[src/rtl/spi_bus_arbiter.sv]
// Round-robin arbiter that shares one SPI master core between NUM_REQ requesters,
// streaming a multi-word transaction per grant with a start-acknowledge timeout.
module spi_bus_arbiter #(
  parameter int NUM_REQ   = 2,
  parameter int BUS_WIDTH = 8,
  parameter int LEN_WIDTH = 4,
  parameter int TO_CYCLES = 16
) (
  input  logic                           clk,
  input  logic                           rst_n,
  input  logic [NUM_REQ-1:0]             req,
  input  logic [NUM_REQ*LEN_WIDTH-1:0]   req_len,
  input  logic [NUM_REQ*BUS_WIDTH-1:0]   tx_data,
  output logic [NUM_REQ-1:0]             tx_ack,
  output logic [NUM_REQ-1:0]             grant,
  output logic [BUS_WIDTH-1:0]           rx_data,
  output logic [NUM_REQ-1:0]             rx_valid,
  output logic [NUM_REQ-1:0]             done,
  output logic                           err,
  output logic [BUS_WIDTH-1:0]           core_dout,
  output logic                           core_start,
  input  logic                           core_busy,
  input  logic [BUS_WIDTH-1:0]           core_din
);

  localparam int IDX_W = $clog2(NUM_REQ);
  localparam int TMR_W = $clog2(TO_CYCLES + 1);
  localparam logic [TMR_W-1:0] TMR_LAST = TMR_W'(TO_CYCLES - 1);
  localparam logic [LEN_WIDTH-1:0] LEN_ONE = LEN_WIDTH'(1);

  typedef enum logic [2:0] {
    IDLE,
    LOAD,
    WAIT_BUSY,
    WAIT_DONE,
    CAPTURE
  } state_t;

  state_t               state;
  logic [IDX_W-1:0]     last_grant;
  logic [IDX_W-1:0]     g_idx;
  logic [LEN_WIDTH-1:0] remaining;
  logic [TMR_W-1:0]     timer;

  logic                 pick_valid;
  logic [IDX_W-1:0]     pick_idx;
  logic [LEN_WIDTH-1:0] pick_len;
  logic [BUS_WIDTH-1:0] cur_tx;
  logic [NUM_REQ-1:0]   cur_onehot;

  // Search upward from last_grant+1; the smallest rotation offset is assigned last and wins.
  always_comb begin
    pick_valid = 1'b0;
    pick_idx   = '0;
    for (int k = NUM_REQ; k >= 1; k--) begin
      for (int i = 0; i < NUM_REQ; i++) begin
        if (i == (int'(last_grant) + k) % NUM_REQ && req[i]) begin
          pick_valid = 1'b1;
          pick_idx   = IDX_W'(i);
        end
      end
    end
  end

  always_comb begin
    pick_len   = '0;
    cur_tx     = '0;
    cur_onehot = '0;
    for (int i = 0; i < NUM_REQ; i++) begin
      if (IDX_W'(i) == pick_idx) pick_len = req_len[i*LEN_WIDTH +: LEN_WIDTH];
      if (IDX_W'(i) == g_idx) begin
        cur_tx        = tx_data[i*BUS_WIDTH +: BUS_WIDTH];
        cur_onehot[i] = 1'b1;
      end
    end
  end

  always_ff @(posedge clk or negedge rst_n) begin
    if (!rst_n) begin
      state      <= IDLE;
      last_grant <= IDX_W'(NUM_REQ - 1);
      g_idx      <= '0;
      remaining  <= '0;
      timer      <= '0;
      grant      <= '0;
      tx_ack     <= '0;
      rx_valid   <= '0;
      done       <= '0;
      err        <= 1'b0;
      rx_data    <= '0;
      core_dout  <= '0;
      core_start <= 1'b0;
    end else begin
      tx_ack   <= '0;
      rx_valid <= '0;
      done     <= '0;
      err      <= 1'b0;
      case (state)
        IDLE: begin
          if (pick_valid) begin
            g_idx     <= pick_idx;
            grant     <= '0;
            grant[pick_idx] <= 1'b1;
            remaining <= pick_len;
            state     <= LOAD;
          end
        end
        LOAD: begin
          // A zero-length request completes without ever touching the core.
          if (remaining == '0) begin
            done       <= cur_onehot;
            grant      <= '0;
            last_grant <= g_idx;
            state      <= IDLE;
          end else begin
            core_dout  <= cur_tx;
            tx_ack     <= cur_onehot;
            core_start <= 1'b1;
            timer      <= '0;
            state      <= WAIT_BUSY;
          end
        end
        WAIT_BUSY: begin
          if (core_busy) begin
            core_start <= 1'b0;
            state      <= WAIT_DONE;
          end else if (timer == TMR_LAST) begin
            core_start <= 1'b0;
            done       <= cur_onehot;
            err        <= 1'b1;
            grant      <= '0;
            last_grant <= g_idx;
            state      <= IDLE;
          end else begin
            timer <= timer + 1'b1;
          end
        end
        WAIT_DONE: begin
          if (!core_busy) state <= CAPTURE;
        end
        CAPTURE: begin
          rx_data   <= core_din;
          rx_valid  <= cur_onehot;
          remaining <= remaining - 1'b1;
          if (remaining == LEN_ONE) begin
            done       <= cur_onehot;
            grant      <= '0;
            last_grant <= g_idx;
            state      <= IDLE;
          end else begin
            state <= LOAD;
          end
        end
        default: state <= IDLE;
      endcase
    end
  end

endmodule
[config.mk]
export PLATFORM = asap7
export DESIGN_NAME = spi_bus_arbiter
export DESIGN_NICKNAME = d
export VERILOG_FILES = /design/src/rtl/spi_bus_arbiter.sv
export SDC_FILE = /design/constraint.sdc
export NUM_CORES = 1
export LEC_CHECK = 0
export BUFFER_PORTS_ARGS = -buffer_cell BUFx2_ASAP7_75t_R
export CAP_MARGIN = 20
export CORE_ASPECT_RATIO = 1.4
export CORE_MARGIN = 1
export CORE_UTILIZATION = 25
export CORNER = WC
export DETAILED_ROUTE_END_ITERATION = 8
export SLEW_MARGIN = 20
export SYNTH_ARGS = -nofsm -noshare
export SYNTH_HDL_FRONTEND = slang
export SYNTH_SLANG_ARGS = --single-unit
[constraint.sdc]
# times in ps, capacitances in fF
create_clock -name clk -period 520 [get_ports clk]
set_input_delay 52 -clock clk [delete_from_list [all_inputs] [get_ports clk]]
set_output_delay 52 -clock clk [all_outputs]
set_load 0.5 [all_outputs]
Yosys cells after proc, flatten, opt, wreduce, memory -nomap -nowiden. Index checks and enable logic that the tools add are counted.

Register bits: 40. Output and inout port bits: 26. Word-level logic and storage cells: 112.

$add $sub $neg: 4. Order comparisons: 2. Equality and inequality tests: 17. Muxes and demuxes: 52. Bitwise operators: 3. Reduce and logical (&&, ||, !) cells: 21.

Operator list (count): zero test 32 bit (2); 2-to-1 mux 2 bit (13); 2-to-1 mux 1 bit (21); inequality test 2 bit (second input constant) (8); 2-to-1 mux 5 bit (3); case mux 3 bit (5 select lines) (1); 2-to-1 mux 3 bit (4); case mux 5 bit (2 select lines) (1); 2-to-1 mux 4 bit (2); 2-to-1 mux 8 bit (1); case mux 2 bit (4 select lines) (1); case mux 4 bit (2 select lines) (1); equality test 3 x 2 -> 1 bit (second input constant) (2); case mux 2 bit (3 select lines) (1); AND reduction 2 bit (3); AND reduction 3 bit (2); AND reduction 6 bit (1); adder 5 x 1 -> 5 bit (second input constant) (1); equality test 5 x 4 -> 1 bit (second input constant) (1); logical AND 1 bit (5); AND reduction 5 bit (1); equality test 2 bit (first input constant) (2); equality test 4 x 1 -> 1 bit (second input constant) (1); zero test 4 bit (1); other kinds (17) (20).

Depth between registers and ports, before layout.
Depth after elaboration: 13. Mapped depth: 7. Mapped depth without buffers: 5.

Least setup slack after synthesis. OpenSTA, ideal clock, no wires.

Path kind: register to register. Start: register state[2]. End: register grant[1]. Library setup time: 33.9 ps. Arrival: 356.5 ps. Required time: 486.1 ps. Path slack: 129.6 ps. Stages on the path, launching flop included: 7. Path through: DFFASRHQNx1 BUFx6f AND3x1 AO22x1 AOI221x1 AND4x2 AO21x2.

Cells in the longest elaborated chain, start to end: 3. Elaborated cells between the ends (all ways): 12. Those cells by class: 8 x eq/ne; 1 x mux; 3 x reduce/logical.

Ends and longest elaborated chain: from (decl) (line 39) `state_t state;`; from (signal assigned) (line 80) `state <= IDLE;`; from (signal assigned) (line 105) `state <= LOAD;`; from (signal assigned) (line 114) `state <= IDLE;`; equality test 3 bit, or another cell as far along (line 98) `case (state)`; nonzero test 4 bit (no line) or inequality test 2 bit (tied branches); AND reduction 6 bit (no line); to (signal assigned) (line 102) `grant <= '0;`; to (signal, indexed assignment) (line 103) `grant[pick_idx] <= 1'b1;`; to (signal assigned) (line 112) `grant <= '0;`; to (decl) (line 15) `output logic [NUM_REQ-1:0] grant,`.

Several ways; a longest one is shown, not always the timed one. A chain may end at the register's enable or synchronous reset.

Worst setup path in the final report.
Start: register state[0]. End: register grant[1].

Same word-level chain as after synthesis.

==> impl_results.md <==
- Outcome: finished clean
- Avg WL per Cell: 1.49 um
- Die Area: 178 sq um
- Area share of the largest cell type after synthesis: 0.473
- Worst min path class: primary input to asynchronous set/reset pin
- Final hold violation count: 0
- Post-Place Setup Slack: 76.3 ps
- Asr flop ratio synth: 1.00
- 1st-iter DRT viols: 19
- DRC errors left: 0
- WL M2: 216 um
- Main synth FF type: DFFASRHQNx1
- Crit path DAT: 506 ps
- Via count: 2288
- Most common cell in the netlist: INVx1
- Max Cap Violations: 0
- M4 Wirelength: 38 um
- Register area share after synthesis: 0.473
- Initial Util: 0.255
- Top-level I/O count: 63
- Fin crit period: 450 ps
- Cts repair resizes: 0
- Ratio of cells with drive above 1 in the final layout: 0.416
- RSZ-0062 raised after global routing: false
- P_leak: 381 nW
- Mapped Area: 32.1 sq um
- DRT antenna net count: 0
- Gate Count Post-Synth: 228
- Setup ws final: 70.2 ps
- GRT overflow: 0
- Clock Pin Slew Worst Setup and Hold Paths: 35 ps
- Top cells by area, synth: DFFASRHQNx1 (47%), AO21x1 (7.9%), AND2x2 (5.7%)
- Routability Congestion: 0.536
- Largest net degree at the start of global routing: 31
- Crit path kind: flop to flop
- Hold-fix buffers at CTS: 0
- Critical path launch point type: flop
- Via density: 5.32
- Synthesis Warnings: 1
- CP required: 576 ps
- Crit share post-route: 0.865
- Post-CTS setup buffers: 0
- Worst slew pin tran: 207 ps
- Max Freq: 2220 MHz
- Port Buffers: 62
- Placeable Area: 126 sq um
- Dpl hpwl: 511 um
- Final nets: 368
- Detailed Route WL: 641 um
- First-pass GRT wire length: 1040 um
- VDD IR-drop max: 0.00168 V
- Yosys reg bits: 40
- Pwr Density: 8540 nW/um^2
- H-tree Lvls: 2
- Synth cell types: 35
- Yosys top cell by area: DFFASRHQNx1
- Sink Count: 40
- TritonRoute pass-1 iters: 2
- Max-slew headroom: 0.353
- Sum Neg Setup Slack: 0 ps
- Crit path max fanout: 17
- Final setup violation count: 0
- Die Span X: 11.6 um
- Vias in the first global route: 2279
- Pins over their slew limit: 0
- TritonCTS clock tree: built
- Synth cell count leaders: INVx1 (41), DFFASRHQNx1 (40), AO21x1 (29)
- Number of diodes: 0
- Die H: 15.4 um
- Clock Path Buffers: 2
- FP Rows: 49
- Worst setup EP type: flop
- Avg Cell Area, Syn: 0.141 sq um
- Clk root buf: BUFx4
- M3 WL: 325 um
- Total track usage: 0.0453
- Clock Skew: 5.53 ps
- Cts bufs inserted: 5
- Clock Latency Late Sink: 83 ps
- Area growth, synth to finish: 28.7%
-- worst max-delay path, cell delays in order (launching register included) --
cell and delay, ps:
DFFASRHQNx1 154, NAND2x2 65, NOR2x2 64, AOI221x1 50
AND4x2 64, AO21x2 26
-- area by class of cell --
type	instances	area, sq um
clock buffers	6	0.714
repair buffers	67	4.88
clock inverters	2	0.160
fillers	626	84.5
multi-input cells	136	13.9
flip-flops and latches	40	15.2
inverters	41	1.79
tie cells	40	1.75
well taps	98	2.86
-- routing by layer --
metal	up-vias	share of wire	GRT usage
M1	909	-	-
M2	1217	0.34	0.0849
M3	112	0.51	0.0912
M4	50	0.059	0.0167
M5	0	0.095	0.0297
M6	0	0	0
M7	-	0	0
-- cell usage in the layout, fill, tap and decap left out, types with 2 or more instances in the layout --
master,instances
BUFx2,67
INVx1,41
DFFASRHQNx1,40
TIEHIx1,40
AO21x1,29
AND2x2,21
OA21x2,15
OR2x2,9
NOR2x1,7
OAI21x1,6
OR3x1,5
BUFx4,5
OR4x1,4
AO22x1,4
AOI21x1,4
AND3x1,3
AND4x1,3
NAND2x1,3
OA211x2,3
OR3x2,2
NAND2x2,2
XOR2x2,2
AOI22x1,2
AND4x2,2
-- registers in the layout, indices dropped and copies added (netlist names) --
register and flops:
err 1, last_grant 1, done 2, timer 5
tx_ack 2, core_start 1, core_dout 8, g_idx 1
grant 2, rx_data 8, rx_valid 2, state 3
remaining 4
-- where the power goes --
group	switching, mW	internal (mW)	leakage, nW	total, mW
combinational	0.0859	0.0950	277	0.181
sequential	0.0197	0.106	89.5	0.126
clock	0.0241	0.0213	15.0	0.0454
-- worst paths after layout --
kind | cells past startpoint | slack (ps) | end | from
max in group asynchronous | 2 | 387 | remaining[3]$_DFFE_PN0P_ | rst_n
min reg2reg | 2 | 101 | rx_data[3]$_DFFE_PN0P_ | rx_data[3]$_DFFE_PN0P_
min | 1 | 0.6 | core_dout[1]$_DFFE_PN0P_ | rst_n
max reg2reg | 5 | 70 | grant[1]$_DFFE_PN0P_ | state[0]$_DFFE_PN0P_
max | 5 | 70 | grant[1]$_DFFE_PN0P_ | state[0]$_DFFE_PN0P_
min in group clk | 3 | 13 | state[2]$_DFFE_PN0P_ | core_busy
-- stage by stage --
step           instance area (sq um)   util  instances  hold slack (ps)  power, mW
5_1_grt                         41.3  0.328        430             8.31      0.368
3_5_place_dp                    40.4  0.321        422              100      0.310
3_3_place_gp                    40.4  0.321        422             99.8      0.309
6_report                        41.3  0.328        430            0.559      0.352
2_1_floorplan                   33.8      -        267             9.16      0.278
4_1_cts                         41.3  0.328        430             2.57      0.355
-- cell families after synthesis --
| group | synth area share |
|---|---|
| compound gates | 0.218 |
| flops | 0.473 |
| other cells | 0.00136 |
| simple gates | 0.206 |
| xor+xnor | 0.0100 |
| buf+inv | 0.0910 |
Note: power is estimated with default switching activity, not from simulation.
